File: src/rtl/rr_grant_arbiter_pkg.sv
// Shared types and helpers for the round-robin grant arbiter.
// FSM encodings and index-width helper used by the top and the picker.
package rr_grant_arbiter_pkg;

  localparam int ST_W = 2;

  typedef enum logic [ST_W-1:0] {
    IDLE    = 2'd0,
    GRANT   = 2'd1,
    RELEASE = 2'd2
  } arb_state_e;

  // Width of an index over n items, never below one bit.
  function automatic int idx_w(input int n);
    return (n > 1) ? $clog2(n) : 1;
  endfunction

endpackage

File: src/rtl/rr_grant_arbiter_pick.sv
// Combinational round-robin picker.
// First eligible bit searching ptr, ptr+1, ... wrapping at N.
module rr_pick
  import rr_grant_arbiter_pkg::*;
#(
  parameter int N  = 3,
  parameter int IW = idx_w(N)
) (
  input  logic [N-1:0]  eligible,
  input  logic [IW-1:0] ptr,
  output logic [IW-1:0] pick,
  output logic          any
);

  int idx;

  // Walk offsets high to low so the nearest hit lands last.
  always_comb begin
    pick = '0;
    any  = 1'b0;
    idx  = 0;
    for (int i = N - 1; i >= 0; i--) begin
      idx = int'(ptr) + i;
      if (idx >= N) idx = idx - N;
      if (eligible[idx]) begin
        pick = idx[IW-1:0];
        any  = 1'b1;
      end
    end
  end

endmodule

File: src/rtl/rr_grant_arbiter.sv
// Clocked round-robin arbiter with max-hold timeout and
// a one-cycle turnaround between owners.
module rr_grant_arbiter
  import rr_grant_arbiter_pkg::*;
#(
  parameter int N        = 3,
  parameter int MAX_HOLD = 16
) (
  input  logic                clk,
  input  logic                rst,
  input  logic [N-1:0]        req,
  output logic [N-1:0]        gnt,
  output logic                gnt_valid,
  output logic [idx_w(N)-1:0] gnt_id,
  output logic                timeout
);

  localparam int IW = idx_w(N);
  localparam int HW =
    (MAX_HOLD > 0) ? $clog2(MAX_HOLD + 1) : 1;
  localparam logic [HW-1:0] HOLD_MAX = HW'(MAX_HOLD);
  localparam logic [IW-1:0] LAST_ID = IW'(N - 1);

  arb_state_e    state_q, state_d;
  logic [IW-1:0] ptr_q, ptr_d;
  logic [HW-1:0] hold_q, hold_d;
  logic [N-1:0]  mask_q, mask_d;
  logic [N-1:0]  gnt_q, gnt_d;
  logic [IW-1:0] id_q, id_d;
  logic          vld_q, vld_d;
  logic          to_q, to_d;

  logic [N-1:0]  eligible;
  logic [IW-1:0] pick;
  logic          any;
  logic [IW-1:0] owner_nxt;

  assign eligible = req & ~mask_q;

  rr_pick #(
    .N  (N),
    .IW (IW)
  ) u_pick (
    .eligible (eligible),
    .ptr      (ptr_q),
    .pick     (pick),
    .any      (any)
  );

  assign owner_nxt =
    (id_q == LAST_ID) ? '0 : id_q + 1'b1;

  always_comb begin
    state_d = state_q;
    ptr_d   = ptr_q;
    hold_d  = hold_q;
    mask_d  = mask_q & req;
    gnt_d   = gnt_q;
    id_d    = id_q;
    vld_d   = vld_q;
    to_d    = 1'b0;

    case (state_q)
      IDLE, RELEASE: begin
        if (any) begin
          state_d     = GRANT;
          gnt_d       = '0;
          gnt_d[pick] = 1'b1;
          id_d        = pick;
          vld_d       = 1'b1;
          hold_d      = HW'(1);
        end else begin
          state_d = IDLE;
          gnt_d   = '0;
          id_d    = '0;
          vld_d   = 1'b0;
          hold_d  = '0;
        end
      end
      GRANT: begin
        if (!req[id_q]) begin
          state_d = RELEASE;
          gnt_d   = '0;
          id_d    = '0;
          vld_d   = 1'b0;
          hold_d  = '0;
          ptr_d   = owner_nxt;
        end else if (MAX_HOLD != 0 &&
                     hold_q == HOLD_MAX) begin
          // Owner still requesting, so this bit
          // cannot be cleared in the same cycle.
          state_d      = RELEASE;
          gnt_d        = '0;
          id_d         = '0;
          vld_d        = 1'b0;
          hold_d       = '0;
          ptr_d        = owner_nxt;
          to_d         = 1'b1;
          mask_d[id_q] = 1'b1;
        end else if (hold_q != '1) begin
          hold_d = hold_q + 1'b1;
        end
      end
      default: begin
        state_d = IDLE;
        gnt_d   = '0;
        id_d    = '0;
        vld_d   = 1'b0;
        hold_d  = '0;
      end
    endcase
  end

  always_ff @(posedge clk) begin
    if (rst) begin
      state_q <= IDLE;
      ptr_q   <= '0;
      hold_q  <= '0;
      mask_q  <= '0;
      gnt_q   <= '0;
      id_q    <= '0;
      vld_q   <= 1'b0;
      to_q    <= 1'b0;
    end else begin
      state_q <= state_d;
      ptr_q   <= ptr_d;
      hold_q  <= hold_d;
      mask_q  <= mask_d;
      gnt_q   <= gnt_d;
      id_q    <= id_d;
      vld_q   <= vld_d;
      to_q    <= to_d;
    end
  end

  assign gnt       = gnt_q;
  assign gnt_valid = vld_q;
  assign gnt_id    = id_q;
  assign timeout   = to_q;

endmodule

File: config.mk
export PLATFORM = ihp-sg13g2
export DESIGN_NAME = rr_grant_arbiter
export DESIGN_NICKNAME = d
export VERILOG_FILES = /design/src/rtl/rr_grant_arbiter_pkg.sv /design/src/rtl/rr_grant_arbiter_pick.sv /design/src/rtl/rr_grant_arbiter.sv
export SDC_FILE = /design/constraint.sdc
export NUM_CORES = 1
export LEC_CHECK = 0
export BUFFER_PORTS_ARGS = -buffer_cell sg13g2_buf_2
export CORE_AREA = 20 20 83 86
export CTS_CLUSTER_DIAMETER = 30
export DETAILED_ROUTE_END_ITERATION = 6
export DIE_AREA = 0 0 103 106
export PLACE_DENSITY = 0.64
export REMOVE_ABC_BUFFERS = 1
export SYNTH_ARGS = -nofsm -noshare
export SYNTH_HDL_FRONTEND = slang
export SYNTH_HIERARCHICAL = 1
export SYNTH_SLANG_ARGS = --single-unit
File: constraint.sdc
create_clock -name clk -period 1.65 [get_ports clk]
set_clock_uncertainty 0.05 [all_clocks]
set_input_delay 0.0825 -clock clk [delete_from_list [all_inputs] [get_ports clk]]
set_output_delay 0.0825 -clock clk [all_outputs]
set_load 0.02 [all_outputs]
* After elaboration in Yosys (flattened, before gate mapping)
Index checks and enable logic that the tools add are counted.
** Storage, ports and cells
- Latch bits :: 0
- Register bits :: 19
- Output and inout bits :: 7
- Memories kept :: 0
- Bits in writable memories :: 0
- Word-level logic and storage cells :: 97
- Memory bits (read-only) :: 0
- Bits of input ports :: 5
** Operators by class
- Bitwise operators :: 6
- Shift operators :: 0
- Eq/ne operators :: 8
- $mul :: 0
- Divide/modulo/power cells :: 0
- Mux-type cells :: 52
- $add $sub $neg :: 7
- Magnitude comparators :: 10
- Reduce and logical (&&, ||, !) cells :: 6
** Operator list (number)
- $lt 32x4->1 const B :: 3
- $mux 32 :: 3
- $ge 32x3->1 const B :: 2
- $sub 32x3->32 const B :: 2
- $mux 2 :: 11
- $mux 1 :: 18
- $mux 3 :: 6
- $mux 5 :: 3
- $pmux 5 s2 :: 1
- $bmux 1 s2 :: 4
- $pmux 2 s2 :: 2
- $and 3x3->3 :: 2
- $lt 2x3->1 const B :: 2
- $pmux 3 s2 :: 1
- $add 5x1->5 const B :: 1
- $eq 5x5->1 const B :: 1
- $ne 5x5->1 const B :: 1
- $demux 1 s2 :: 2
- $eq 2x2->1 const B :: 2
- $ge 2x1->1 const B :: 2
- $ne 4x4->1 const B :: 1
- $add 2x1->3 const B :: 1
- $add 2x2->3 const B :: 1
- $ne 3x3->1 const B :: 1
- 14 further kinds :: 16

* Longest topological paths before layout
Gate-level depths: netlist of run 1.
- Depth after elaboration :: 15
- Depth in mapped cells :: 7
- Depth with buffers taken out :: 7

* By module
Netlist of run 1, hierarchy kept.
** Modules (own cells, without submodules)
- rr_grant_arbiter :: seq. area each 881.8 sq um, times used 1, cells each 98, area an instance 1665.5 sq um
- rr_pick :: seq. area each 0.0 sq um, times used 1, cells each 10, area an instance 99.8 sq um

* Least setup slack after synthesis of run 1
Ideal clock, no wire load.
- Kind :: register to register
- Start point :: reg id_q[0], in the netlist gnt_id[0]
- End point :: reg gnt_q[0], in the netlist gnt[0]
- Data required time :: 1.478 ns
- Period minus slack after synthesis :: 1.024 ns
- Path buffers :: 1
- Setup slack :: 0.626 ns
- Arrival :: 0.853 ns
- Cell stages (with the launch flop) :: 6
- Setup time :: 0.122 ns
- Cell sequence :: dfrbpq_1 -> mux2_1 -> a22oi_1 -> nand2b_2 -> buf_8 -> o21ai_1
** Between the ends
- Longest elaborated chain between the ends :: 4
- Elaborated cells on any way between the ends :: 5
- Classes of those cells :: 1 x eq/ne; 4 x mux
** RTL lines
- from (decl) :: line rr_grant_arbiter.sv:29 : logic [IW-1:0] id_q, id_d;
- from (signal assigned) :: line rr_grant_arbiter.sv:130 : id_q <= id_d;
- $bmux 1 s2 * :: line rr_grant_arbiter.sv:81 : if (!req[id_q]) begin
- $mux 1 (not written as such) * :: line rr_grant_arbiter.sv:81
- $mux 3 :: line rr_grant_arbiter.sv:81
- $pmux 3 s2 :: line rr_grant_arbiter.sv:63 : case (state_q)
- to (signal assigned) :: line rr_grant_arbiter.sv:129 : gnt_q <= gnt_d;
- to (decl) :: line rr_grant_arbiter.sv:28 : logic [N-1:0] gnt_q, gnt_d;
Mark *: on every way between the ends. The rest lies on a longest branch, timed or not. The select of a mux whose other input is x is not followed.
A chain may end at the register's enable or synchronous reset.

* Final worst setup path of run 1
- Start point :: reg id_q[0], in the netlist gnt_id[0]
- End point :: reg id_q[0], in the netlist gnt_id[0]
** Between the ends
- Longest elaborated chain between the ends :: 4
- Elaborated cells on any way between the ends :: 5
- Classes of those cells :: 1 x eq/ne; 4 x mux
** RTL lines (line)
- $bmux 1 s2 * :: rr_grant_arbiter.sv:81
- $mux 1 (not written as such) * :: rr_grant_arbiter.sv:81
- $mux 2 :: rr_grant_arbiter.sv:81
- $pmux 2 s2 :: rr_grant_arbiter.sv:63
Marked as above.

==> results of run 1 <==
metrics by stage:
stage                     cell area [µm²]  util [%]  setup slack (ns)
final                                2040      54.2             0.424
after global routing                 2040      54.2             0.327
after global placement               1970      52.3             0.523
after floorplan                      1860         -             0.641
after CTS                            2030      53.8             0.427
after detailed placement             1970      52.3             0.462
per-layer routing:
metal,GRT usage [%],part of all wire [%],vias up
Metal5,0,0,-
Metal3,6.32,45,26
Metal2,10.8,51,337
Metal4,0,3.4,0
Metal1,-,-,433
area by class of cell:
class / instances / share of cell area, %
tie: 18 / 6.39
clock inverter: 2 / 0.532
inverter: 6 / 1.60
sequential: 18 / 43.1
timing repair buffer: 14 / 6.39
multi-input combinational: 81 / 39.8
clock buffer: 5 / 2.22
report_power, final:
part	switching [mW]	total, mW	internal [mW]
clock	0.103	0.167	0.0640
combinational	0.0420	0.0763	0.0342
sequential	0.00844	0.613	0.605
total	0.153	0.856	0.703
cell families after synthesis:
logic type	count (synthesis)	share of synthesized area (%)
DFF	18	50.0
AOI/OAI and AO/OA	23	13.3
muxes	3	3.08
other	1	0.411
and+or+nand+nor	55	29.7
buffers and inverters	8	3.60
worst min-delay path: cells and delay by family:
family / cells / cell delay [ns]
buffers and inverters: 2 / 0.11
and+or+nand+nor: 1 / 0.05
repair_timing:
action | 4_1_cts | 5_1_grt
hold buffers | 0 | 1
endpoints found under the hold margin | 0 | 1
setup buffers | 0 | 0
layout by cell type (no fill, tap or decap), drive strengths merged:
cell	n
a21o	3
a21oi	5
a221oi	1
a22oi	2
and2	3
and3	2
buf	18
dfrbpq	18
dlygate4sd3	1
inv	8
mux2	3
nand2	10
nand2b	5
nand3	3
nand3b	4
nor2	9
nor2b	10
nor3	4
nor4	1
o21ai	12
or2	1
or3	3
tiehi	18
path summary, 6_finish.rpt:
check	to	slack, ns
worst max-delay path	gnt_id[0]$_SDFFE_PP0P_	0.42
worst min-delay path	mask_q[2]$_SDFF_PP0_	0.02
worst max register to register	gnt_id[0]$_SDFFE_PP0P_	0.42
worst min register to register	mask_q[2]$_SDFF_PP0_	0.25
sequential cells by signal (all words and copies together) (netlist names):
register and flops:
hold_q 5, ptr_q 2, state_q 2, timeout 1
gnt 3, gnt_id 2, mask_q 3
==> impl_metrics.ini, run 1 <==
[detailed_routing]
wire_per_inst_um = 19.7
postRouteAntennaNets = 0
drt_wl_total_um = 2830
wl_metal4_um = 97
viasPerCell = 5.53
drt_iter0_drc = 49
vias = 796
drc = 0
routedLengthmetal2_um = 1450
metal3_length_um = 1280
firstDrtPassIters = 4

[sta]
finalSetupViolCount = 0
relSlewSlack_pct = 88.8
worst-slew-pin-transition_ns = 0.281
finalHoldViolCount = 0
drv_fanout = 0
drv_slew = 0
fin_setup_tns_ns = 0
holdWs_ns = 0.0223
min_period_over_period_pct = 74.3
rsz0062_at_grt = false
min_period_ns = 1.23
max_clock_freq_mhz = 815

[critical_path]
r2r-start = gnt_id[0]$_SDFFE_PP0P_
startpoint_type = register
critical_path.max_stage_delay_ns = 0.28
worst_setup_path_end_kind = register
path_cells = mux2_1 > a22oi_1 > nand2b_2 > buf_1 > o21ai_1
startpoint = gnt_id[0]$_SDFFE_PP0P_
path_class = register to register
worst_ep_required_time_ns = 1.67
crit_arrival_ns = 1.25
cp_top_family = flip-flops
path_depth = 5
cp.buffers_inverters = 1
cp_max_fo = 8
slowest_stage = dfrbpq_1
reg2regPathDepth = 5

[min_path]
min_from = req[2]
hold_depth = 3
hold_class = primary input to register

[placement]
io_buffers = 11
dp_cells = 136
dp_hpwl_um = 2150
gp_congestion = 0.475

[clocking]
clk_path_buf_depth = 2
clkLatencyLatePin_ns = 0.20
cts_sinks = 18
cts.htree.levels = 2
tritoncts = done
cts_inserted_buffers = 5
clkTransAtPathRegs_ns = 0.07
cts-root-buf = buf_2
cts_resized = 0

[floorplanning]
dieWidth_um = 103
start_util_pct = 46.8
tap_cells = 0
coreArea_um2 = 3770
rows = 16
die_area_um2 = 10900
die_h_um = 106
top_level_ports = 12

[cells_and_area]
layout-drive-gt1-share_pct = 15.3
area_growth_pct = 15.8
num-fill-cells = 211
nets = 149
regArea_um2 = 882
multiInputGateArea_um2 = 813
diodes = 0
instances_no_fill = 144

[pwr]
powerDensity_nw_per_um2 = 419
cellLeakagePower_nw = 116
ir_worst_vdd_uv = 2170
finalPower_uw = 856

[synthesis]
syn-cell-area_um2 = 1770
ys_seq_area_share_pct = 50.0
synth.most_common_cell = dfrbpq_1
synth.top_cell.area_share_pct = 50.0
ys_top_cells_by_area = dfrbpq_1 (50%), o21ai_1 (6.2%), nor2b_1 (5.1%)
synth_flop_cell = dfrbpq_1
ys_top_cells_by_count = dfrbpq_1 (18), o21ai_1 (12), nor2b_1 (10)
synth.avg_cell_area_um2 = 16.3
ys_ff_latch = 18
ys_types = 28
synth_top_area_cell = dfrbpq_1
yosysWarnings = 4
synthCells = 108

[global_routing]
overflow = 0
grt_max_degree = 9
first_global_vias = 805
antenna_found_initial = 0
grtUsageTotal_pct = 4.11
grt_pass1_wl_um = 4730

[status]
status = completed

[job]
max_cap_viol_count = 0
Note: power is estimated with default switching activity, not from simulation.
==> inputs of run 2 (changes only) <==
--- a/config.mk
+++ b/config.mk
@@ -5,12 +5,13 @@
 export SDC_FILE = /design/constraint.sdc
 export NUM_CORES = 1
 export LEC_CHECK = 0
+export ABC_AREA = 1
 export BUFFER_PORTS_ARGS = -buffer_cell sg13g2_buf_2
 export CORE_AREA = 20 20 83 86
 export CTS_CLUSTER_DIAMETER = 30
 export DETAILED_ROUTE_END_ITERATION = 6
 export DIE_AREA = 0 0 103 106
-export PLACE_DENSITY = 0.64
+export PLACE_DENSITY = 0.66
 export REMOVE_ABC_BUFFERS = 1
 export SYNTH_ARGS = -nofsm -noshare
 export SYNTH_HDL_FRONTEND = slang
==> constraint.sdc (replaced) <==
create_clock -name clk -period 1.25 [get_ports clk]
set_clock_uncertainty 0.05 [all_clocks]
set_input_delay 0.0625 -clock clk [delete_from_list [all_inputs] [get_ports clk]]
set_output_delay 0.0625 -clock clk [all_outputs]
set_load 0.02 [all_outputs]
==> run 2 against run 1 <==
Effect of this change: fmax is 9.3% higher; count of clock-buffer cells in the layout did not move; first-iteration DRC count decreased by 35%; final area is 5.4% higher; worst setup slack got worse by 0.30 ns; cell count is 15% higher; clock power up 26%; critical path type unchanged; highest routed layer unchanged.
==> impl_metrics.ini, run 2 <==
[status]
status = completed

[placement]
dp_cells = 156
place_ws_ns = 0.115
dp_hpwl_um = 2330
gp_congestion = 0.476
io_buffers = 11
placed_cell_area_um2 = 2050

[floorplanning]
die_area_um2 = 10900
tap_cells = 0
rows = 16
top_level_ports = 12
die_h_um = 106
coreArea_um2 = 3770
start_util_pct = 48.5
dieWidth_um = 103

[pwr]
p_sw_share_pct = 20.1
seqPwrFrac_pct = 69.3
pwr-share-clk_pct = 17.6
ir_worst_vdd_uv = 3800
power_frac_comb_pct = 13.1
powerDensity_nw_per_um2 = 553
cellLeakagePower_nw = 106
p_sw_uw = 240
finalPower_mw = 1.19
p_int_uw = 953

[min_path]
hold_class = primary input to register
whs_endpoint = mask_q[2]$_SDFF_PP0_
hold_depth = 3
min_from = req[2]

[clocking]
cts.htree.levels = 2
clkTransAtPathRegs_ns = 0.06
cts_inserted_buffers = 5
tritoncts = done
clkLatencyLatePin_ns = 0.19
clk_path_buf_depth = 2
cts_setup_buffers = 0
cts-root-buf = buf_2
cts_sinks = 18

[synthesis]
ys_seq_area_share_pct = 48.2
syn-cell-area_um2 = 1830
synth_flop_cell = dfrbpq_1
synth.top_cell.area_share_pct = 48.2
yosysWarnings = 4
ys_top_cells_by_count = nand2_1 (25), dfrbpq_1 (18), nand3_1 (15)
synth.most_common_cell = nand2_1
synth_top_area_cell = dfrbpq_1
ys_top_cells_by_area = dfrbpq_1 (48%), nand2_1 (9.9%), nand3_1 (7.4%)
synthCells = 126
ys_types = 23
ys_ff_latch = 18
synth.avg_cell_area_um2 = 14.5

[critical_path]
worst_ep_required_time_ns = 1.26
r2r_slack_ns = 0.13
path_class = register to register
worst_setup_path_end_kind = register
crit_arrival_ns = 1.13
cp_max_fo = 6
rr_endpoint = gnt[0]$_SDFFE_PP0P_
startpoint_type = register
reg2regPathDepth = 6
r2r-start = gnt_id[0]$_SDFFE_PP0P_

[sta]
worst-slew-pin-transition_ns = 0.258
max_clock_freq_mhz = 892
relSlewSlack_pct = 89.7
drv_slew = 0
drv_fanout = 0
finalWorstSetupSlack_ns = 0.128
min_period_over_period_pct = 89.7
finalHoldViolCount = 0
fin_setup_tns_ns = 0
finalSetupViolCount = 0
holdWs_ns = 0.0178
min_period_ns = 1.12
rsz0062_at_grt = false

[global_routing]
grtUsageTotal_pct = 4.21
first_global_vias = 888
grt_pass1_wl_um = 5010
antenna_found_initial = 0
overflow = 0
grt_max_degree = 9

[cells_and_area]
largest_register_ffs = 5
nets = 171
final_area_um2 = 2160
instances_no_fill = 166
final_cell_mix = nand2_1 (25), dfrbpq_1 (18), tiehi (18)
num-fill-cells = 231
utilization_pct = 57.1
area_growth_pct = 17.9
layout-drive-gt1-share_pct = 18.1
final_common_cell = nand2_1
diodes = 0
top_register = hold_q

[detailed_routing]
drt_iter0_drc = 32
viasPerCell = 5.45
drc = 0
drt_wl_total_um = 3030
postRouteAntennaNets = 0
vias = 904
wire_per_inst_um = 18.2
firstDrtPassIters = 4

[job]
max_cap_viol_count = 0
[run 2: changes by cell type after synthesis, sizes merged, moves of 3 or more]
cell	delta
o21ai	-11
and2	-3
nand3	+12
nor2b	-3
a21oi	+6
mux2	-3
nand2b	-5
nand3b	-4
nand2	+20
inv	+10
nand4	+8
[run 2: cells by family (layout without fill, tap and decap cells)]
logic type	after synthesis	count (layout)	share of synthesized area, %
other cells	1	18	0.397
buf+inv	20	43	7.94
compound gates	13	13	6.65
simple gates	73	73	36.0
flops	18	18	48.2
xor+xnor	1	1	0.794
[run 2: layer usage]
layer   vias to the layer above  share of wire, %  track usage (%)  routed length, µm
Metal5                        -                 0                0                  0
Metal4                        0               2.5                0                 75
Metal3                       19                44             6.62               1330
Metal2                      400                54             10.9               1620
Metal1                      485                 -                -                  -
[run 2: power groups by stage]
stage               Combinational [mW]  Clock [mW]  Sequential [mW]
finish                           0.157       0.210            0.826
global route                     0.175       0.242            0.826
CTS                              0.152       0.216            0.826
detailed placement               0.149           0            0.839
global placement                 0.146           0            0.839
floorplan                       0.0935           0            0.845
[run 2: worst max path at each step]
| stage | from | to | slack [ns] |
|---|---|---|---|
| after detailed placement | mask_q[1]$_SDFF_PP0_ | gnt[0]$_SDFFE_PP0P_ | 0.11 |
| final | gnt_id[0]$_SDFFE_PP0P_ | gnt[0]$_SDFFE_PP0P_ | 0.13 |
| after CTS | mask_q[1]$_SDFF_PP0_ | gnt[0]$_SDFFE_PP0P_ | 0.09 |
| after floorplan | gnt_id[0]$_SDFFE_PP0P_ | hold_q[0]$_SDFFE_PP0P_ | 0.22 |
| after global placement | hold_q[0]$_SDFFE_PP0P_ | hold_q[3]$_SDFFE_PP0P_ | 0.18 |
| after global routing | mask_q[1]$_SDFF_PP0_ | gnt[0]$_SDFFE_PP0P_ | 0.03 |
[run 2: final cells by class]
class                      count  area (µm²)  area share [%]
clock buffer                   5        45.4            2.10
clock inverter                 2        10.9           0.505
inverter                      16        96.2            4.46
multi-input combinational     87         798            37.0
sequential                    18         882            40.9
tie                           18         131            6.06
timing repair buffer          20         192            8.92
[run 2: timing repair]
| item | CTS | global route |
|---|---|---|
| hold endpoints to repair | 2 | 2 |
| gates resized for setup | 0 | 1 |
| setup endpoints to repair | 0 | 3 |
| hold buffers | 1 | 2 |
[run 2: critical path, stage by stage, from the launching register on]
cell      delay (ns)
dfrbpq_1        0.25
nor2_2          0.10
nand2_1         0.06
nand3_1         0.13
buf_1           0.17
nand4_1         0.14
a21oi_1         0.10
